This run uses the ASAP7 PDK with modified .lib files. The gates' delay, capacitance and power values were changed, so the results differ from those of the original ASAP7. The other PDK files (.lef, .gds, wire RC) are unchanged.

--- src/rtl/pc_sequencer.sv ---
// Program sequencer for the fetch stage: walks a program from START_ADDR to END_ADDR,
// resolving relative branches, absolute jumps and call/return through a small return stack.
module pc_sequencer #(
    parameter int D          = 12,
    parameter int DEPTH      = 4,
    parameter int START_ADDR = 0,
    parameter int END_ADDR   = 256
) (
    input  logic         clk,
    input  logic         reset,
    input  logic         req,
    input  logic         stall,
    input  logic         branch_en,
    input  logic         jump_en,
    input  logic         call_en,
    input  logic         ret_en,
    input  logic [D-1:0] target,
    input  logic [D-1:0] offset,
    output logic [D-1:0] prog_ctr,
    output logic [D-1:0] link_addr,
    output logic         running,
    output logic         done,
    output logic         stack_err
);

    localparam int           CW       = $clog2(DEPTH + 1);
    localparam logic [D-1:0] START_PC = D'(START_ADDR);
    localparam logic [D-1:0] END_PC   = D'(END_ADDR);

    typedef enum logic [1:0] {
        ST_IDLE,
        ST_RUN,
        ST_DONE
    } state_t;

    state_t        state_q, state_d;
    logic [D-1:0]  pc_q, pc_d;
    logic [CW-1:0] cnt_q, cnt_d;
    logic          err_q, err_d;
    logic          running_q, running_d;
    logic          done_q, done_d;
    logic          push_en;
    logic [D-1:0]  pc_inc;
    logic [D-1:0]  top;
    logic [D-1:0]  stack_q [DEPTH];

    // Entry cnt-1 is the top of stack; an empty stack reads as zero.
    always_comb begin
        top = '0;
        for (int i = 0; i < DEPTH; i++) begin
            if (cnt_q == CW'(i + 1)) begin
                top = stack_q[i];
            end
        end
    end

    always_comb begin
        pc_inc  = pc_q + D'(1);
        state_d = state_q;
        pc_d    = pc_q;
        cnt_d   = cnt_q;
        err_d   = err_q;
        push_en = 1'b0;
        case (state_q)
            ST_IDLE, ST_DONE: begin
                if (req) begin
                    state_d = ST_RUN;
                    pc_d    = START_PC;
                    cnt_d   = '0;
                    err_d   = 1'b0;
                end
            end
            ST_RUN: begin
                // Reaching the end address wins over stall and every control input.
                if (pc_q == END_PC) begin
                    state_d = ST_DONE;
                end else if (!stall) begin
                    if (ret_en) begin
                        if (cnt_q != '0) begin
                            pc_d  = top;
                            cnt_d = cnt_q - CW'(1);
                        end else begin
                            pc_d  = pc_inc;
                            err_d = 1'b1;
                        end
                    end else if (call_en) begin
                        pc_d = target;
                        if (cnt_q != CW'(DEPTH)) begin
                            push_en = 1'b1;
                            cnt_d   = cnt_q + CW'(1);
                        end else begin
                            err_d = 1'b1;
                        end
                    end else if (jump_en) begin
                        pc_d = target;
                    end else if (branch_en) begin
                        pc_d = pc_q + offset;
                    end else begin
                        pc_d = pc_inc;
                    end
                end
            end
            default: state_d = ST_IDLE;
        endcase
        running_d = (state_d == ST_RUN);
        done_d    = (state_d == ST_DONE);
    end

    always_ff @(posedge clk or negedge reset) begin
        if (!reset) begin
            state_q   <= ST_IDLE;
            pc_q      <= START_PC;
            cnt_q     <= '0;
            err_q     <= 1'b0;
            running_q <= 1'b0;
            done_q    <= 1'b0;
        end else begin
            state_q   <= state_d;
            pc_q      <= pc_d;
            cnt_q     <= cnt_d;
            err_q     <= err_d;
            running_q <= running_d;
            done_q    <= done_d;
        end
    end

    // Stack storage needs no reset: entries above the count are never read.
    always_ff @(posedge clk) begin
        for (int i = 0; i < DEPTH; i++) begin
            if (push_en && cnt_q == CW'(i)) begin
                stack_q[i] <= pc_inc;
            end
        end
    end

    assign prog_ctr  = pc_q;
    assign link_addr = top;
    assign running   = running_q;
    assign done      = done_q;
    assign stack_err = err_q;

endmodule

--- config.mk ---
export PLATFORM = asap7
export DESIGN_NAME = pc_sequencer
export DESIGN_NICKNAME = d
export VERILOG_FILES = /design/src/rtl/pc_sequencer.sv
export SDC_FILE = /design/constraint.sdc
export NUM_CORES = 1
export LEC_CHECK = 0
export BC_NLDM_LIB_FILES = /design/modified/asap7sc7p5t_AO_RVT_FF_nldm_211120.lib /design/modified/asap7sc7p5t_INVBUF_RVT_FF_nldm_220122.lib /design/modified/asap7sc7p5t_OA_RVT_FF_nldm_211120.lib /design/modified/asap7sc7p5t_SIMPLE_RVT_FF_nldm_211120.lib /design/modified/asap7sc7p5t_SEQ_RVT_FF_nldm_220123.lib
export BUFFER_PORTS_ARGS = -buffer_cell BUFx2_ASAP7_75t_R
export CAP_MARGIN = 20
export CORE_UTILIZATION = 43
export CORNER = BC
export DETAILED_ROUTE_END_ITERATION = 8
export HOLD_SLACK_MARGIN = 10.0
export PLACE_DENSITY = 0.61
export REMOVE_ABC_BUFFERS = 1
export SLEW_MARGIN = 20
export SYNTH_ARGS = -nofsm -noshare
export SYNTH_HDL_FRONTEND = slang
export SYNTH_SLANG_ARGS = --single-unit
--- constraint.sdc ---
# times in ps, capacitances in fF
create_clock -name clk -period 350 [get_ports clk]
set_clock_uncertainty 5 [all_clocks]
set_input_delay 35 -clock clk [delete_from_list [all_inputs] [get_ports clk]]
set_output_delay 35 -clock clk [all_outputs]
set_load 3 [all_outputs]
--- asap7_excerpts/config.mk ---
# Excerpt of asap7/config.mk
# A value set with ?= is a default, which the design's own settings replace.
export DONT_USE_CELLS          = *x1p*_ASAP7* *xp*_ASAP7*
export DONT_USE_CELLS          += SDF* ICG*
export IO_PLACER_H             ?= M4
export IO_PLACER_V             ?= M5
export PLACE_DENSITY ?= 0.60
export MIN_ROUTING_LAYER       ?= M2
export MIN_CLK_ROUTING_LAYER   ?= M4
export MAX_ROUTING_LAYER       ?= M7
--- asap7_excerpts/tech.lef ---
# Excerpt of asap7/lef/asap7_tech_1x_201209.lef
LAYER M2
  TYPE ROUTING ;
  DIRECTION HORIZONTAL ;
  WIDTH 0.018 ;
  PITCH 0.045 0.036 ;
END M2
LAYER M3
  TYPE ROUTING ;
  DIRECTION VERTICAL ;
  PITCH 0.036 ;
  WIDTH 0.018 ;
END M3
LAYER M4
  TYPE ROUTING ;
  DIRECTION HORIZONTAL ;
  PITCH 0.048 ;
  WIDTH 0.024 ;
END M4
LAYER M5
  TYPE ROUTING ;
  DIRECTION VERTICAL ;
  PITCH 0.048 ;
  WIDTH 0.024 ;
END M5
LAYER M6
  TYPE ROUTING ;
  DIRECTION HORIZONTAL ;
  PITCH 0.064 ;
  WIDTH 0.032 ;
END M6
LAYER M7
  TYPE ROUTING ;
  DIRECTION VERTICAL ;
  PITCH 0.064 ;
  WIDTH 0.032 ;
  TYPE ROUTING ;
  DIRECTION VERTICAL ;
END M7
# Excerpt of asap7/lef/asap7sc7p5t_28_R_1x_220121a.lef
SITE asap7sc7p5t
  CLASS CORE ;
  SIZE 0.054 BY 0.270 ;
END asap7sc7p5t
--- asap7_excerpts/setRC.tcl ---
# Excerpt of asap7/setRC.tcl
# kohm/um and fF/um, for estimates until the routed wires are extracted.
set_layer_rc -layer M2 -resistance 4.62311E-02 -capacitance 1.84542E-01
set_layer_rc -layer M3 -resistance 3.63251E-02 -capacitance 1.53955E-01
set_layer_rc -layer M4 -resistance 2.03083E-02 -capacitance 1.89434E-01
set_layer_rc -layer M5 -resistance 1.93005E-02 -capacitance 1.71593E-01
set_layer_rc -layer M6 -resistance 1.18619E-02 -capacitance 1.76146E-01
set_layer_rc -layer M7 -resistance 1.25311E-02 -capacitance 1.47030E-01
set_wire_rc -signal -resistance 3.23151E-02 -capacitance 1.73323E-01
set_wire_rc -clock -resistance 5.13971E-02 -capacitance 1.44549E-01
--- asap7_excerpts/modified/cells.lib ---
/* modified .lib: these are not the original PDK's values */
/* An excerpt, not the whole library; the values are the modified ones that the flow read. It holds,
   for a selection of cell families, the type with the most instances after synthesis of run 1. It
   also covers part of the worst setup path after layout of run 1. Delay tables are given for some
   arcs of that path, cut to the rows and columns near its slews and loads. Where several tables fit
   an arc's edges, the slowest sets its delay; tables that set no delay on this path are left out.
   Further tables are examples, with their first few index points only. All files have the units and
   conditions of the first. Other cells, attributes and tables are omitted. */
/* /design/modified/asap7sc7p5t_AO_RVT_FF_nldm_211120.lib (modified) */
library (asap7sc7p5t_AO_RVT_FF_nldm_211120) {
  delay_model : table_lookup;
  capacitive_load_unit (1,ff);
  leakage_power_unit : "1pW";
  time_unit : "1ps";
  voltage_unit : "1V";
  nom_voltage : 0.77;
  lu_table_template (delay_template_7x7_x1) {
    variable_1 : input_net_transition;
    variable_2 : total_output_net_capacitance;
  }
  cell (AO21x1_ASAP7_75t_R) {
    area : 0.08748;
    leakage_power () {
      value : 76.274;
    }
    pin (Y) {
      direction : output;
      function : "(A1 * A2) + (B)";
      timing () {
        related_pin : "A1";
        timing_sense : positive_unate;
        timing_type : combinational;
        cell_rise (delay_template_7x7_x1) {
          index_1 ("5, 10, 20");
          index_2 ("0.72, 1.44");
          values ( \
            "7.01413, 8.30809", \
            "7.51357, 8.80964", \
            "8.34047, 9.66025" \
          );
        }
      }
    }
    pin (A1) {
      direction : input;
      capacitance : 0.663409;
    }
    pin (A2) {
      direction : input;
      capacitance : 0.678565;
    }
    pin (B) {
      direction : input;
      capacitance : 0.678875;
    }
  }
}
/* /design/modified/asap7sc7p5t_INVBUF_RVT_FF_nldm_220122.lib (modified) */
library (asap7sc7p5t_INVBUF_RVT_FF_nldm_211120) {
  lu_table_template (delay_template_7x7_x1) {
    variable_1 : input_net_transition;
    variable_2 : total_output_net_capacitance;
  }
  cell (BUFx2_ASAP7_75t_R) {
    area : 0.0729;
    leakage_power () {
      value : 106.114;
    }
    pin (Y) {
      direction : output;
      function : "A";
      timing () {
        related_pin : "A";
        timing_sense : positive_unate;
        timing_type : combinational;
        cell_rise (delay_template_7x7_x1) {
          index_1 ("5, 10, 20");
          index_2 ("1.44, 2.88");
          values ( \
            "10.6514, 12.571", \
            "11.9312, 13.846", \
            "14.1994, 16.1022" \
          );
        }
      }
    }
    pin (A) {
      direction : input;
      capacitance : 0.628976;
    }
  }
  cell (INVx1_ASAP7_75t_R) {
    area : 0.04374;
    leakage_power () {
      value : 36.204;
    }
    pin (Y) {
      direction : output;
      function : "!A";
      timing () {
        related_pin : "A";
        timing_sense : negative_unate;
        timing_type : combinational;
        cell_fall (delay_template_7x7_x1) {
          index_1 ("40, 80, 160");
          index_2 ("0.72, 1.44, 2.88");
          values ( \
            "9.164, 12.7564, 18.3204", \
            "11.374, 16.1945, 23.5406", \
            "13.7629, 20.1928, 30.0496" \
          );
        }
      }
    }
    pin (A) {
      direction : input;
      capacitance : 0.642693;
    }
  }
}
/* /design/modified/asap7sc7p5t_OA_RVT_FF_nldm_211120.lib (modified) */
library (asap7sc7p5t_OA_RVT_FF_nldm_211120) {
  lu_table_template (delay_template_7x7_x1) {
    variable_1 : input_net_transition;
    variable_2 : total_output_net_capacitance;
  }
  power_lut_template (power_template_7x7_x1) {
    variable_1 : input_transition_time;
    variable_2 : total_output_net_capacitance;
  }
  cell (OA21x2_ASAP7_75t_R) {
    area : 0.10206;
    leakage_power () {
      value : 156.279;
    }
    pin (Y) {
      direction : output;
      function : "(A1 * B) + (A2 * B)";
      timing () {
        related_pin : "B";
        timing_sense : positive_unate;
        timing_type : combinational;
        when : "(A1 * !A2)";
        cell_rise (delay_template_7x7_x1) {
          index_1 ("10, 20, 40");
          index_2 ("1.44, 2.88");
          values ( \
            "9.59767, 11.0253", \
            "10.6017, 12.0273", \
            "12.1593, 13.6221" \
          );
        }
      }
      internal_power () {
        related_pin : "B";
        when : "(!A1 * A2)";
        rise_power (power_template_7x7_x1) {
          index_1 ("5, 10");
          index_2 ("1.44, 2.88, 5.76");
          values ( \
            "0.203412, 0.212825, 0.223315", \
            "0.197885, 0.206673, 0.217721" \
          );
        }
      }
    }
    pin (A1) {
      direction : input;
      capacitance : 0.445217;
    }
    pin (A2) {
      direction : input;
      capacitance : 0.466913;
    }
    pin (B) {
      direction : input;
      capacitance : 0.458151;
    }
  }
}
/* /design/modified/asap7sc7p5t_SIMPLE_RVT_FF_nldm_211120.lib (modified) */
library (asap7sc7p5t_SIMPLE_RVT_FF_nldm_250407) {
  lu_table_template (delay_template_7x7) {
    variable_1 : input_net_transition;
    variable_2 : total_output_net_capacitance;
  }
  power_lut_template (power_template_7x7) {
    variable_1 : input_transition_time;
    variable_2 : total_output_net_capacitance;
  }
  cell (AND2x2_ASAP7_75t_R) {
    area : 0.08748;
    cell_leakage_power : 107.84;
    leakage_power () {
      value : 107.84;
    }
    pin (Y) {
      direction : output;
      function : "(A * B)";
      timing () {
        related_pin : "A";
        timing_sense : positive_unate;
        timing_type : combinational;
        cell_rise (delay_template_7x7) {
          index_1 ("5, 10, 20");
          index_2 ("1.44, 2.88");
          values ( \
            "10.7017, 12.5341", \
            "11.416, 13.2467", \
            "12.6908, 14.5312" \
          );
        }
      }
    }
    pin (A) {
      direction : input;
      capacitance : 0.469387;
    }
    pin (B) {
      direction : input;
      capacitance : 0.478919;
    }
  }
  cell (MAJx2_ASAP7_75t_R) {
    area : 0.13122;
    cell_leakage_power : 157.536;
    leakage_power () {
      value : 157.536;
    }
    pin (Y) {
      direction : output;
      function : "(A * B) + (A * C) + (B * C)";
      timing () {
        related_pin : "A";
        timing_sense : positive_unate;
        timing_type : combinational;
        cell_rise (delay_template_7x7) {
          index_1 ("5, 10");
          index_2 ("1.44, 2.88, 5.76");
          values ( \
            "12.5593, 14.5024, 17.8265", \
            "13.6509, 15.591, 18.907" \
          );
        }
      }
    }
    pin (A) {
      direction : input;
      capacitance : 0.508269;
    }
    pin (B) {
      direction : input;
      capacitance : 0.963039;
    }
    pin (C) {
      direction : input;
      capacitance : 0.829336;
    }
  }
  cell (NAND2x1_ASAP7_75t_R) {
    area : 0.08748;
    cell_leakage_power : 99.311;
    leakage_power () {
      value : 99.311;
    }
    pin (Y) {
      direction : output;
      function : "(!A) + (!B)";
      timing () {
        related_pin : "B";
        timing_sense : negative_unate;
        timing_type : combinational;
        cell_rise (delay_template_7x7) {
          index_1 ("80, 160, 320");
          index_2 ("0.72, 1.44");
          values ( \
            "10.7673, 13.6108", \
            "15.2531, 18.9116", \
            "22.5095, 27.3515" \
          );
        }
      }
      internal_power () {
        related_pin : "B";
        rise_power (power_template_7x7) {
          index_1 ("5, 10");
          index_2 ("0.72, 1.44");
          values ( \
            "0.243452, 0.266172", \
            "0.222043, 0.241755" \
          );
        }
      }
    }
    pin (A) {
      direction : input;
      capacitance : 0.992662;
    }
    pin (B) {
      direction : input;
      capacitance : 0.994106;
    }
  }
  cell (NOR2x1_ASAP7_75t_R) {
    area : 0.08748;
    cell_leakage_power : 43.5793;
    leakage_power () {
      value : 43.5793;
    }
    pin (Y) {
      direction : output;
      function : "(!A * !B)";
      timing () {
        related_pin : "A";
        timing_sense : negative_unate;
        timing_type : combinational;
        cell_rise (delay_template_7x7) {
          index_1 ("5, 10, 20");
          index_2 ("0.72, 1.44, 2.88");
          values ( \
            "3.50086, 4.47556, 6.38194", \
            "4.12969, 5.1355, 7.05141", \
            "4.93982, 6.13902, 8.26792" \
          );
        }
      }
    }
    pin (A) {
      direction : input;
      capacitance : 1.18749;
    }
    pin (B) {
      direction : input;
      capacitance : 1.20357;
    }
  }
  cell (OR2x2_ASAP7_75t_R) {
    area : 0.08748;
    cell_leakage_power : 111.071;
    leakage_power () {
      value : 111.071;
    }
    pin (Y) {
      direction : output;
      function : "(A) + (B)";
    }
    pin (A) {
      direction : input;
      capacitance : 0.48226;
    }
    pin (B) {
      direction : input;
      capacitance : 0.480515;
    }
  }
  cell (OR5x1_ASAP7_75t_R) {
    area : 0.11664;
    pin (Y) {
      direction : output;
      function : "(A) + (B) + (C) + (D) + (E)";
      timing () {
        related_pin : "D";
        timing_sense : positive_unate;
        timing_type : combinational;
        cell_fall (delay_template_7x7) {
          index_1 ("10, 20");
          index_2 ("0.72, 1.44, 2.88");
          values ( \
            "30.9903, 34.0716, 39.0611", \
            "32.594, 35.6752, 40.6619" \
          );
        }
      }
    }
    pin (A) {
      direction : input;
      capacitance : 0.476566;
    }
    pin (B) {
      direction : input;
      capacitance : 0.438882;
    }
    pin (C) {
      direction : input;
      capacitance : 0.437198;
    }
    pin (D) {
      direction : input;
      capacitance : 0.437539;
    }
    pin (E) {
      direction : input;
      capacitance : 0.471785;
    }
  }
  cell (TIEHIx1_ASAP7_75t_R) {
    area : 0.04374;
    cell_leakage_power : 0.959979;
    leakage_power () {
      value : 0.959979;
    }
    pin (H) {
      direction : output;
      function : "1";
    }
  }
  cell (XNOR2x2_ASAP7_75t_R) {
    area : 0.16038;
    cell_leakage_power : 163.627;
    leakage_power () {
      value : 163.627;
    }
    pin (Y) {
      direction : output;
      function : "(A * B) + (!A * !B)";
      timing () {
        related_pin : "A";
        timing_sense : non_unate;
        timing_type : combinational;
        cell_rise (delay_template_7x7) {
          index_1 ("5, 10");
          index_2 ("1.44, 2.88, 5.76");
          values ( \
            "12.2338, 13.5716, 15.9734", \
            "12.9155, 14.2565, 16.6558" \
          );
        }
      }
    }
    pin (A) {
      direction : input;
      capacitance : 1.10388;
    }
    pin (B) {
      direction : input;
      capacitance : 1.03463;
    }
  }
}
/* /design/modified/asap7sc7p5t_SEQ_RVT_FF_nldm_220123.lib (modified) */
library (asap7sc7p5t_SEQ_RVT_FF_nldm_220123) {
  lu_table_template (delay_template_7x7) {
    variable_1 : input_net_transition;
    variable_2 : total_output_net_capacitance;
  }
  power_lut_template (passive_power_template_7x1) {
    variable_1 : input_transition_time;
  }
  cell (DFFASRHQNx1_ASAP7_75t_R) {
    area : 0.37908;
    pin (QN) {
      direction : output;
      function : "IQN";
      timing () {
        related_pin : "CLK";
        timing_sense : non_unate;
        timing_type : rising_edge;
        cell_fall (delay_template_7x7) {
          index_1 ("10, 20");
          index_2 ("2.88, 5.76, 11.52");
          values ( \
            "40.5674, 48.6569, 61.7065", \
            "42.9232, 51.0132, 64.0605" \
          );
        }
      }
    }
    pin (CLK) {
      direction : input;
      capacitance : 0.488057;
    }
    pin (D) {
      direction : input;
      capacitance : 0.604726;
    }
    pin (RESETN) {
      direction : input;
      capacitance : 0.778822;
    }
    pin (SETN) {
      direction : input;
      capacitance : 1.12953;
    }
    ff (IQN,IQNN) {
      clear : "!SETN";
      clocked_on : "CLK";
      next_state : "!D";
      preset : "!RESETN";
    }
  }
  cell (DFFHQNx1_ASAP7_75t_R) {
    area : 0.2916;
    leakage_power () {
      value : 131.107;
    }
    pin (QN) {
      direction : output;
      function : "IQN";
    }
    pin (CLK) {
      direction : input;
      capacitance : 0.50635;
      internal_power () {
        when : "(!D * !QN)";
        fall_power (passive_power_template_7x1) {
          index_1 ("5, 10");
          values ( \
            "0.540154, 0.535794" \
          );
        }
      }
    }
    pin (D) {
      direction : input;
      capacitance : 0.602709;
    }
    ff (IQN,IQNN) {
      clocked_on : "CLK";
      next_state : "!D";
    }
  }
}
# results with the modified .lib
Yosys cells after proc, flatten, opt, wreduce, memory -nomap -nowiden. Memory sizes are Yosys's and may differ from the RTL's. Index checks and enable logic that the tools add are counted.

Register bits after elaboration: 20. RAM bits: 48. Memories: 1.

Add/sub/neg operators: 4. Eq/ne operators: 18. Mux-type cells: 55. Reduce and logical (&&, ||, !) cells: 15.

Memories: stack_q (words 4, width 12, read ports 4, clocked after memory_dff 0, write ports 1, line 45) `logic [D-1:0] stack_q [DEPTH];`.

Operator list (count): 2-to-1 mux 12 bit (15); OR reduction 12 bit (3); 2-to-1 mux 1 bit (24); one-hot mux 12 bit (2 select lines) (1); 2-to-1 mux 3 bit (7); != test 3 bit, second input constant (6); AND reduction 7 bit (2); adder 12 x 1 -> 12 bit, second input constant (1); adder 12 bit (1); == test 12 x 9 -> 1 bit, second input constant (1); 2-to-1 mux 2 bit (5); == test 3 x 2 -> 1 bit, second input constant (2); != test 2 bit, second input constant (3); one-hot mux 3 bit (2 select lines) (1); == test 2 x 1 -> 1 bit, second input constant (2); == test 2 bit, second input constant (2); logical AND 1 bit (4); one-hot mux 2 bit (2 select lines) (1); AND reduction 4 bit (1); adder 3 x 1 -> 3 bit, second input constant (1); == test 3 x 1 -> 1 bit, second input constant (1); == test 3 bit, second input constant (1); logical NOT 3 bit (1); nonzero test 3 bit (1); 5 further kinds (5).

Longest topological paths before layout. Gate-level depths: netlist of run 1.

Depth after elaboration: 14. Depth in mapped cells: 11. Gate-level depth less buffers: 10.

Worst setup path after synthesis of run 1. OpenSTA, ideal clock, no wires.

Kind: register to register. Start point: reg done (netlist name). End point: mem stack_q[2][10]. Library setup time: 12.4 ps. Arrival time: 184.0 ps. Required time: 332.6 ps. Path slack: 148.6 ps. Stages on the path, launching flop included: 9. Period minus slack after synthesis: 201.4 ps. Cell sequence: DFFASRHQNx1 INVx2 OR3x1 OR5x1 OR3x1 BUFx3 BUFx3 NAND2x1 OA21x2.

RTL lines (line): end: declaration (45).

Final worst setup path of run 1.
Start point: reg cnt_q[0]. End point: mem stack_q[0][4].

Cells in the longest elaborated chain, start to end: 14. Elaborated cells between the ends (all ways): 34.

RTL lines: start: declaration (line 38) `logic [CW-1:0] cnt_q, cnt_d;`; start signal: assignment (line 120) `cnt_q <= cnt_d;`; != test 3 bit (line 88) `if (cnt_q != CW'(DEPTH)) begin`; 2-to-1 mux 1 bit (line 88); 2-to-1 mux 1 bit (line 86) `end else if (call_en) begin`; 2-to-1 mux 1 bit (line 78) `if (ret_en) begin`; 2-to-1 mux 1 bit (line 77) `end else if (!stall) begin`; 2-to-1 mux 1 bit (line 75) `if (pc_q == END_PC) begin`; 2-to-1 mux 1 bit (line 64) `case (state_q)`; logical AND 1 bit (line 130) `if (push_en && cnt_q == CW'(i)) begin`; 2-to-1 mux 1 bit (line 130); 2-to-1 mux 1 bit (implied by the code) (line 131) `stack_q[i] <= pc_inc;`; OR reduction 12 bit (no source line); 2-to-1 mux 2 bit (no source line) or 2-to-1 mux 1 bit (tied branches) (3 in a row).

Parallel ways exist; a longest one is shown, timed or not.

Use of the excerpt's cells after synthesis of run 1.
Instances and area: NAND2x1 (count 64, total area 5.599 um2); OA21x2 (count 61, total area 6.226 um2); DFFHQNx1 (count 48, total area 13.997 um2); AO21x1 (count 41, total area 3.587 um2); INVx1 (count 35, total area 1.531 um2); BUFx2 (count 23, total area 1.677 um2); AND2x2 (count 22, total area 1.925 um2); XNOR2x2 (count 21, total area 3.368 um2); DFFASRHQNx1 (count 18, total area 6.823 um2); OR2x2 (count 18, total area 1.575 um2); MAJx2 (count 7, total area 0.919 um2); NOR2x1 (count 7, total area 0.612 um2); OR5x1 (count 4, total area 0.467 um2); TIEHIx1 (count 1, total area 0.044 um2); types not in the excerpt (27) (count 130, total area 16.271 um2); total (count 500, total area 64.619 um2).

Slew, load and delay along the final worst setup path of run 1. With extracted wires. A load is pins plus wire; the timer also models wire resistance, so a delay can differ from the table's value at that load.

Kind: register to register. Clock arrival at the launching flip-flop: 38.9 ps.

Arc by arc: DFFASRHQNx1 (pins CLK -> QN, edge in and out rise -> fall, wire delay to the input 0.0 ps, input transition 14.2 ps, load capacitance 9.62 fF, cell delay 57.7 ps, arrival at the output 96.6 ps); NAND2x1 (pins A -> Y, edge in and out fall -> rise, wire delay to the input 1.5 ps, input transition 52.7 ps, load capacitance 2.04 fF, cell delay 14.3 ps, arrival at the output 112.4 ps); OR2x2 (pins B -> Y, edge in and out rise -> rise, wire delay to the input 0.1 ps, input transition 15.9 ps, load capacitance 14.76 fF, cell delay 33.1 ps, arrival at the output 145.6 ps); INVx1 (pins A -> Y, edge in and out rise -> fall, wire delay to the input 0.4 ps, input transition 48.9 ps, load capacitance 0.51 fF, cell delay 8.5 ps, arrival at the output 154.5 ps); OR5x1 (pins D -> Y, edge in and out fall -> fall, wire delay to the input 0.0 ps, input transition 11.2 ps, load capacitance 2.46 fF, cell delay 37.7 ps, arrival at the output 192.2 ps); OR3x1 (pins C -> Y, edge in and out fall -> fall, wire delay to the input 0.2 ps, input transition 20.8 ps, load capacitance 20.86 fF, cell delay 66.4 ps, arrival at the output 258.8 ps); NAND2x1 (pins B -> Y, edge in and out fall -> rise, wire delay to the input 8.6 ps, input transition 114.3 ps, load capacitance 0.65 fF, cell delay 12.4 ps, arrival at the output 279.9 ps); OA21x2 (pins B -> Y, edge in and out rise -> rise, wire delay to the input 0.1 ps, input transition 13.5 ps, load capacitance 0.77 fF, cell delay 9.3 ps, arrival at the output 289.2 ps).

Arrival time: 289.2 ps. Required time: 378.8 ps. Path slack: 89.5 ps.

# results with the modified .lib
==> impl_metrics.tcl, run 1 <==
set metrics [dict create \
    worstPathMaxFanout 24 \
    grt_first_pass_wirelength_um 2300 \
    area_delta_synth_final_pct 11.7 \
    hold_viol 0 \
    die_h_um 14.3 \
    status "complete, no violations" \
    wl_per_cell_um 2.22 \
    tns_ps 0 \
    netlist_instances 500 \
    cts_tree "done" \
    timing_max_transition_violations_final 0 \
    rows 45 \
    endpoint_kind "flip-flop" \
    cp_slowest_cell "OR3x1" \
    detail-route-antenna-nets 0 \
    grt_pass1_vias 4515 \
    path_common_cell "NAND2x1" \
    drt_iter0_markers 97 \
    setup_ws_ps 89.5 \
    gp_congestion 0.554 \
    worstMarginPinSlew_ps 133 \
    cp_slowest_stage_delay_ps 66 \
    p_leak_nw 46.2 \
    hold_depth 5 \
    post-place-ws_ps 91.4 \
    grt_max_degree 25 \
    cp.required_ps 379 \
    synthTopCellsByArea "DFFHQNx1 (22%), DFFASRHQNx1 (11%), OA21x2 (9.6%)" \
    cts-root-buf "BUFx4" \
    fmax_mhz 3840 \
    relSlewSlack_pct 58.5 \
    total_power_mw 1.89 \
    finalSetupViolations 0 \
    min_path_type "in2reg" \
    wl_m4_um 103 \
    synth_top_area_cell "DFFHQNx1" \
    core-area_um2 148 \
    initial_core_util_pct 43.6 \
    path_buf_inv 1 \
    vdd_drop_max_mv 5.52 \
    num_vias 4850 \
    port-buffer-count 58 \
    post-route-min-period_ps 260 \
    rsz0062_at_grt "false" \
    place_area_um2 69.9 \
    start_kind "flip-flop" \
    final_util_pct 48.7 \
    cts_inserted_buffers 9 \
    cp.arrival_ps 289 \
    p_per_area_mw_per_mm2 26200 \
    cts.clk_slew.worst_paths_ps 16 \
    criticalPathCategory "reg2reg" \
    ys_async_sr_fraction_pct 27.3 \
    cap_viol_max_count 0 \
    dp_hpwl_um 1080 \
    ys_seq_area_share_pct 32.2 \
    yosysMostFrequentCell "NAND2x1" \
    fin_area_um2 72.2 \
    cts_sinks 66 \
    synth_flop_cell "DFFHQNx1" \
    synth_commonest_cells "NAND2x1 (64), OA21x2 (61), DFFHQNx1 (48)" \
    dieArea_um2 203 \
    num_antenna_cells 0 \
    post-route-drc-count 0 \
    critical_path_cell_count 7 \
    avgSynthCellArea_um2 0.129 \
    synthDistinctLibCells 41 \
    die_w_um 14.3 \
    finalCritPeriodShare_pct 74.4 \
    firstDrtPassIters 3 \
    critPathTopFamily "simple AND/OR/NAND/NOR gates" \
    synth_seq_cells 66 \
    top_layer_used "M5" \
    m2_length_um 611 \
    m3_length_um 708 \
    ff2ff_path_depth 7 \
    clk_latency_ps 40 \
    routed_wl_um 1450 \
    nNetsFinal 594 \
    yosys_warnings 1 \
    cp_cell_sequence "NAND2x1 > OR2x2 > INVx1 > OR5x1 > OR3x1 > NAND2x1 > OA21x2" \
    drive_gt1_share_pct 41.2 \
    synth_top_area_share_pct 21.7 \
    cts_buffer_depth 2 \
    syn-cell-area_um2 64.6 \
    htree_num_levels 3 \
    overflow 0 \
    grtUsageTotal_pct 8.72 \
    io-pin-count 59 \
    vias_per_cell 7.39 \
    cts_resized 0 \
]
==> where the power goes <==
part / switching [mW] / internal, mW / total, mW
sequential: 0.152 / 0.386 / 0.538
clock: 0.121 / 0.0969 / 0.218
combinational: 0.562 / 0.570 / 1.13
total: 0.835 / 1.05 / 1.89
==> cell usage in the layout (no fill, tap or decap), drive strengths merged, types with 2 or more instances in the layout <==
| cell type | netlist | routed |
|---|---|---|
| OAI22 | 17 | 17 |
| INV | 37 | 42 |
| MAJ | 7 | 7 |
| NOR3 | 2 | 2 |
| AO22 | 6 | 6 |
| XOR2 | 7 | 7 |
| AOI22 | 3 | 3 |
| OR5 | 4 | 4 |
| AND2 | 22 | 22 |
| OA22 | 3 | 3 |
| OA21 | 61 | 61 |
| AO221 | 5 | 5 |
| OA211 | 7 | 7 |
| OR3 | 13 | 13 |
| AND3 | 13 | 13 |
| OA31 | 2 | 2 |
| DFFASRHQN | 18 | 18 |
| AO32 | 8 | 8 |
| BUF | 30 | 73 |
| NAND2 | 64 | 64 |
| AO21 | 41 | 41 |
| OR4 | 5 | 5 |
| AOI211 | 3 | 3 |
| AOI21 | 5 | 5 |
| OR2 | 18 | 18 |
| AND4 | 5 | 5 |
| TIEHI | 1 | 18 |
| OAI21 | 9 | 9 |
| DFFHQN | 48 | 48 |
| NOR2 | 7 | 7 |
| XNOR2 | 22 | 22 |
| AO211 | 2 | 2 |
==> worst reg2reg max path: stages (launching register included) <==
cell and delay (ps):
DFFASRHQNx1 58, NAND2x1 16, OR2x2 33, INVx1 9, OR5x1 38, OR3x1 67
NAND2x1 21, OA21x2 9
==> through the flow <==
| step | std cells | hold slack, ps |
|---|---|---|
| finish | 656 | 11.8 |
| floorplan | 487 | 15.8 |
| global route | 656 | 10.9 |
| CTS | 656 | 12.5 |
| global placement | 635 | 26.4 |
| detailed placement | 635 | 25.5 |
==> final cells by class <==
cell class	instances	area, µm²
clock inverter	6	0.787
clock buffer	10	1.15
timing repair buffer	63	4.59
inverter	37	1.65
multi-input combinational	366	39.8
tie	18	0.787
sequential	66	20.8
tap	90	2.62
fill	785	76.1
==> layer usage <==
metal	vias up	GRT usage, %
M1	1854	-
M2	2720	21.0
M3	232	17.0
M4	44	2.49
M5	0	1.81
M6	0	0
M7	-	0
==> what timing repair did <==
| item | 4_1_cts | 5_1_grt |
|---|---|---|
| setup buffers | 0 | 0 |
| endpoints found under the hold margin | 22 | 0 |
| hold buffers | 5 | 0 |
==> final timing paths <==
path                                  end  slack, ps            from
max                         stack_q[0][4]         90        cnt_q[0]
min                          prog_ctr[10]         12      target[10]
max reg2reg                 stack_q[0][4]         90        cnt_q[0]
min reg2reg                stack_q[1][11]         26  stack_q[1][11]
max in group asynchronous     prog_ctr[0]        311           reset
min in group asynchronous       stack_err         15           reset
==> registers in the layout, summed over array words and instances (netlist names) <==
register	flops
stack_q	48
stack_err	1
prog_ctr	12
done	1
cnt_q	3
state_q	1
==> cell families after synthesis <==
group / after synthesis / synth area share, %
compound gates: 174 / 30.8
simple gates: 155 / 21.8
xor+xnor: 29 / 7.22
fa+ha+maj: 8 / 1.74
other cells: 1 / 0.0677
flops: 66 / 32.2
buf+inv: 67 / 6.18
Note: power is estimated with default switching activity, not from simulation.
==> run 2, diff against run 1 <==
--- a/config.mk
+++ b/config.mk
@@ -5,6 +5,7 @@
 export SDC_FILE = /design/constraint.sdc
 export NUM_CORES = 1
 export LEC_CHECK = 0
+export ABC_AREA = 1
 export BC_NLDM_LIB_FILES = /design/modified/asap7sc7p5t_AO_RVT_FF_nldm_211120.lib /design/modified/asap7sc7p5t_INVBUF_RVT_FF_nldm_220122.lib /design/modified/asap7sc7p5t_OA_RVT_FF_nldm_211120.lib /design/modified/asap7sc7p5t_SIMPLE_RVT_FF_nldm_211120.lib /design/modified/asap7sc7p5t_SEQ_RVT_FF_nldm_220123.lib
 export BUFFER_PORTS_ARGS = -buffer_cell BUFx2_ASAP7_75t_R
 export CAP_MARGIN = 20
@@ -12,7 +13,7 @@
 export CORNER = BC
 export DETAILED_ROUTE_END_ITERATION = 8
 export HOLD_SLACK_MARGIN = 10.0
-export PLACE_DENSITY = 0.61
+export PLACE_DENSITY = 0.63
 export REMOVE_ABC_BUFFERS = 1
 export SLEW_MARGIN = 20
 export SYNTH_ARGS = -nofsm -noshare
==> constraint.sdc (replaced) <==
# times in ps, capacitances in fF
create_clock -name clk -period 214 [get_ports clk]
set_clock_uncertainty 5 [all_clocks]
set_input_delay 21.4 -clock clk [delete_from_list [all_inputs] [get_ports clk]]
set_output_delay 21.4 -clock clk [all_outputs]
set_load 3 [all_outputs]
# results with the modified .lib
==> run 2 against run 1 <==
Effect of this change: register-to-register slack worse by 63 ps; sequential share of layout area is 3.8 points lower; cell area is 15% higher; critical endpoint is now link_addr[2].
==> impl_metrics.tcl, run 2 <==
set metrics [dict create \
    p_sw_mw 1.44 \
    p_leak_nw 51.5 \
    die_h_um 14.8 \
    grt_pass1_vias 5085 \
    grt_first_pass_wirelength_um 2460 \
    finalCritPeriodShare_pct 97.4 \
    yosys_warnings 1 \
    seqPwrFrac_pct 24.4 \
    p_per_area_mw_per_mm2 36100 \
    synth_top_area_share_pct 19.7 \
    synth_comb_area_leader "compound AO/OA/AOI/OAI gates" \
    ys_async_sr_fraction_pct 27.3 \
    intPower_mw 1.57 \
    num-fill-cells 893 \
    htree_num_levels 3 \
    relSlewSlack_pct 62.1 \
    timing_max_transition_violations_final 0 \
    synthDistinctLibCells 39 \
    cp.arrival_ps 182 \
    cap_viol_max_count 0 \
    port-buffer-count 58 \
    syn-cell-area_um2 70.9 \
    dieArea_um2 220 \
    netlist_instances 592 \
    num_vias 5346 \
    dp_hpwl_um 1160 \
    post-route-min-period_ps 208 \
    io-pin-count 59 \
    firstDrtPassIters 4 \
    endpoint_kind "primary output" \
    synthSimpleGateAreaFrac_pct 23.5 \
    gp_congestion 0.537 \
    multiInputGateArea_um2 42.2 \
    wl_per_cell_um 1.84 \
    criticalPathCategory "reg2out" \
    synthXorXnorAreaFrac_pct 5.43 \
    stdcell_count 825 \
    initial_core_util_pct 43.7 \
    final_util_pct 51.3 \
    min_path_type "in2async" \
    drive_gt1_share_pct 33.2 \
    cts_sinks 66 \
    nNetsFinal 759 \
    power_frac_comb_pct 62.4 \
    start_kind "flip-flop" \
    hold_viol 0 \
    swShare_pct 47.9 \
    fmax_mhz 4800 \
    hold_ws_ps 11.0 \
    detail-route-antenna-nets 0 \
    cts_tree "done" \
    cts_inserted_buffers 9 \
    synth_flop_cell "DFFHQNx1" \
    worstPathMaxFanout 13 \
    vias_per_cell 6.48 \
    post-route-drc-count 0 \
    synthTopCellsByArea "DFFHQNx1 (20%), NOR2x1 (10%), DFFASRHQNx1 (9.6%)" \
    dp.cells 742 \
    overflow 0 \
    synth_compound_area_share_pct 30.1 \
    regMostFlops "stack_q" \
    clk_latency_ps 39 \
    avgSynthCellArea_um2 0.120 \
    grtUsageTotal_pct 8.59 \
    num_antenna_cells 0 \
    cts_buffer_depth 2 \
    seq_area_um2 20.8 \
    cp.required_ps 188 \
    grt_max_degree 25 \
    final_common_cell "BUFx2" \
    synthAdderAreaFrac_pct 0.288 \
    finalSetupViolations 0 \
    place_area_um2 76.3 \
    status "complete, no violations" \
    cts-root-buf "BUFx4" \
    routed_wl_um 1520 \
    cts.clk_slew.worst_paths_ps 14 \
    ys_seq_area_share_pct 29.4 \
    clock_power_share_pct 13.2 \
    die_w_um 14.8 \
    worstMarginPinSlew_ps 121 \
    synth_commonest_cells "INVx1 (97), NOR2x1 (84), OAI21x1 (52)" \
    area_delta_synth_final_pct 17.5 \
    vdd_drop_max_mv 6.07 \
    synth_top_area_cell "DFFHQNx1" \
    final_cell_mix "BUFx2 (124), INVx1 (97), NOR2x1 (84), OAI21x1 (52), NAND2x1 (51)" \
    rsz0062_at_grt "true" \
    fin_area_um2 83.3 \
    largest_reg_flops 48 \
    core-area_um2 162 \
    rows 47 \
    synth_seq_cells 66 \
    total_power_mw 3.01 \
    drt_iter0_markers 84 \
    yosysMostFrequentCell "INVx1" \
]
run 2: path summary, 6_finish.rpt:
kind | start | endpoint | slack (ps) | cells after the start
min in group clk | offset[6] | prog_ctr[6] | 14 | 6
max in group asynchronous | reset | prog_ctr[0] | 178 | 4
hold / removal | reset | prog_ctr[9] | 11 | 4
hold reg to reg | stack_q[3][8] | stack_q[3][8] | 29 | 2
setup reg to reg | prog_ctr[1] | prog_ctr[8] | 26 | 10
setup / recovery | cnt_q[1] | link_addr[2] | 6 | 6
run 2: routing by layer:
metal	GRT usage (%)	vias up	share of wire, %	routed length, µm
M1	-	2146	-	-
M2	19.5	2896	40	611
M3	17.5	251	50	757
M4	2.29	53	6.8	104
M5	2.38	0	3.2	49
M6	0	0	0	0
M7	0	-	0	0
run 2: power by group through the flow:
stage / Clock, mW / Combinational [mW] / Sequential (mW)
floorplan: 0 / 1.43 / 0.759
global placement: 0 / 1.76 / 0.744
detailed placement: 0 / 1.77 / 0.745
CTS: 0.402 / 1.86 / 0.734
global route: 0.414 / 1.97 / 0.746
finish: 0.395 / 1.88 / 0.734
run 2: what timing repair did:
action                     in CTS  in global routing
hold buffers                   64                  0
hold endpoints to repair       36                  0
setup buffers                   0                  3
setup endpoints to repair       0                  5
resized for setup               0                  3
run 2: stage by stage:
step           setup WS (ps)  setup TNS [ps]
2_1_floorplan           52.7               0
3_3_place_gp            45.3               0
3_5_place_dp            43.1               0
4_1_cts                0.625               0
5_1_grt               -0.190          -0.190
6_report                5.52               0
run 2: area by class of cell:
cell class,count,share of cell area (%)
clock inverters,2,0.210
tie cells,18,0.945
repair buffers,132,11.7
well taps,94,3.29
flip-flops and latches,66,25.0
multi-input cells,390,50.6
inverters,109,6.06
clock buffers,14,2.15
run 2: logic make-up (layout without fill, tap and decap cells):
logic type	Yosys count	count (layout)
XOR/XNOR	24	24
buffers and inverters	135	257
other	1	18
AND/OR/NAND/NOR	174	174
AO/OA/AOI/OAI	191	191
adder cells (fa/ha/maj)	1	1
flip-flops	66	66
run 2: worst max-delay path, stage by stage, from the launching register on:
cell and delay (ps):
DFFASRHQNx1 44, INVx1 18, AND3x2 35, AOI22x1 5, OA211x2 14, INVx1 9
BUFx2 15
==> run 3, diff against run 2 <==
--- a/config.mk
+++ b/config.mk
@@ -9,6 +9,7 @@
 export BC_NLDM_LIB_FILES = /design/modified/asap7sc7p5t_AO_RVT_FF_nldm_211120.lib /design/modified/asap7sc7p5t_INVBUF_RVT_FF_nldm_220122.lib /design/modified/asap7sc7p5t_OA_RVT_FF_nldm_211120.lib /design/modified/asap7sc7p5t_SIMPLE_RVT_FF_nldm_211120.lib /design/modified/asap7sc7p5t_SEQ_RVT_FF_nldm_220123.lib
 export BUFFER_PORTS_ARGS = -buffer_cell BUFx2_ASAP7_75t_R
 export CAP_MARGIN = 20
+export CORE_ASPECT_RATIO = 0.9
 export CORE_UTILIZATION = 43
 export CORNER = BC
 export DETAILED_ROUTE_END_ITERATION = 8
# results with the modified .lib
==> run 3 against run 2 <==
Effect of this change: wire length is 1.3% lower; global-route usage is 0.062 points lower; clock-buffer cell count fell by 2; via count about the same; first-iteration DRC count rose by 7.1%; cell count down 1.3%; largest power group unchanged.
==> impl_metrics.tcl, run 3 (same netlist as run 2, synthesis figures left out) <==
set metrics [dict create \
    final_util_pct 51.4 \
    vias_per_cell 6.56 \
    final_cell_mix "BUFx2 (120), INVx1 (97), NOR2x1 (84), OAI21x1 (52), NAND2x1 (51)" \
    finalCritPeriodShare_pct 96.8 \
    m2_length_um 628 \
    total_power_mw 2.94 \
    cp.arrival_ps 181 \
    grt_first_pass_wirelength_um 2400 \
    cts_tree "done" \
    path_common_cell "INVx1" \
    fin_area_um2 82.4 \
    drive_gt1_share_pct 32.8 \
    grt_pass1_vias 4977 \
    final_common_cell "BUFx2" \
    endpoint_kind "primary output" \
    initial_core_util_pct 44.2 \
    criticalPathCategory "reg2out" \
    drt_iter0_markers 90 \
    post-route-min-period_ps 207 \
    die_w_um 15.5 \
    num_vias 5343 \
    detail-route-antenna-nets 0 \
    hold_viol 0 \
    grt_max_degree 25 \
    clk_latency_ps 39 \
    cts_sinks 66 \
    multiInputGateArea_um2 42.0 \
    worstPathMaxFanout 14 \
    regMostFlops "stack_q" \
    rsz0062_at_grt "false" \
    core-area_um2 160 \
    critPathTopFamily "buffers and inverters" \
    p_per_area_mw_per_mm2 35800 \
    cts_inserted_buffers 9 \
    worstMarginPinSlew_ps 116 \
    fmax_mhz 4830 \
    cap_viol_max_count 0 \
    status "complete, no violations" \
    cp_cell_sequence "BUFx3 > NOR2x1 > INVx1 > NOR2x2 > NAND2x1 > AND4x1 > INVx1 > BUFx2" \
    cts_buffer_depth 2 \
    grtUsageTotal_pct 8.53 \
    rows 44 \
    vdd_drop_max_mv 6.26 \
    port-buffer-count 58 \
    cp_slowest_cell "DFFASRHQNx1" \
    p_leak_nw 50.7 \
    path_buf_inv 4 \
    place_area_um2 75.7 \
    cp.required_ps 188 \
    nNetsFinal 754 \
    dp_hpwl_um 1150 \
    wl_m4_um 121 \
    seq_area_um2 20.8 \
    post-route-drc-count 0 \
    die_h_um 14.2 \
    dieArea_um2 220 \
    cts-root-buf "BUFx4" \
    firstDrtPassIters 3 \
    m3_length_um 716 \
    io-pin-count 59 \
    min_path_type "in2async" \
    largest_reg_flops 48 \
    overflow 0 \
    wl_per_cell_um 1.85 \
    num_antenna_cells 0 \
    area_delta_synth_final_pct 16.2 \
    num-fill-cells 874 \
    start_kind "flip-flop" \
    htree_num_levels 3 \
    routed_wl_um 1500 \
    tns_ps 0 \
    relSlewSlack_pct 63.8 \
    cp_slowest_stage_delay_ps 42 \
    cts.clk_slew.worst_paths_ps 15 \
    gp_congestion 0.567 \
    finalSetupViolations 0 \
    timing_max_transition_violations_final 0 \
]
-- run 3: changes by cell type in the layout (fill, tap and decap cells not counted), sizes merged --
| cell | change |
|---|---|
| BUF | -7 |
| INV | +2 |
-- run 3: per-layer routing --
layer	track usage [%]	up-vias	part of all wire, %
M4	2.19	42	8.1
M7	0	-	0
M5	1.82	0	2.4
M1	-	2136	-
M3	16.7	254	48
M2	20.6	2911	42
M6	0	0	0
-- run 3: power by group --
part           switching, mW  leakage, nW  internal, mW  total [mW]
Sequential             0.155         8.50         0.597       0.752
Clock                  0.174         1.63         0.180       0.353
Combinational           1.10         40.6         0.735        1.84
Total                   1.43         50.7          1.51        2.94
-- run 3: area by class of cell --
class                      count  share of cell area (%)
multi-input combinational    390                    51.1
sequential                    66                    25.3
timing repair buffer         127                    11.4
inverter                     109                    6.11
tap                           88                    3.12
clock buffer                  12                    1.75
tie                           18                   0.956
clock inverter                 4                   0.372
-- run 3: timing repair --
item                       in CTS  in global routing
setup buffers                   3                  1
hold buffers                   62                  0
hold endpoints to repair       36                  0
setup endpoints to repair       1                  4
gates resized for setup         0                  1
-- run 3: worst paths after layout --
| kind | cells past startpoint | slack [ps] | endpoint | start |
|---|---|---|---|---|
| setup / recovery | 8 | 7 | link_addr[3] | cnt_q[0] |
| hold / removal | 4 | 11 | cnt_q[2] | reset |
| setup reg to reg | 10 | 25 | prog_ctr[8] | prog_ctr[1] |
| hold reg to reg | 2 | 29 | stack_q[3][8] | stack_q[3][8] |
| max in group asynchronous | 4 | 177 | prog_ctr[5] | reset |
| min in group clk | 6 | 12 | prog_ctr[7] | ret_en |
-- run 3: per-stage QoR --
step,cells,worst slack [ps],hold WS [ps]
after detailed placement,732,40.5,24.0
after global routing,814,0.947,10.6
after floorplan,583,52.7,2.20
final,814,6.87,10.6
after global placement,732,42.0,23.8
after CTS,813,0.726,10.3
-- run 3: worst min-delay path, cell delays in order --
cell and delay (ps):
BUFx2 8, BUFx2 9, BUFx2 9, BUFx2 25
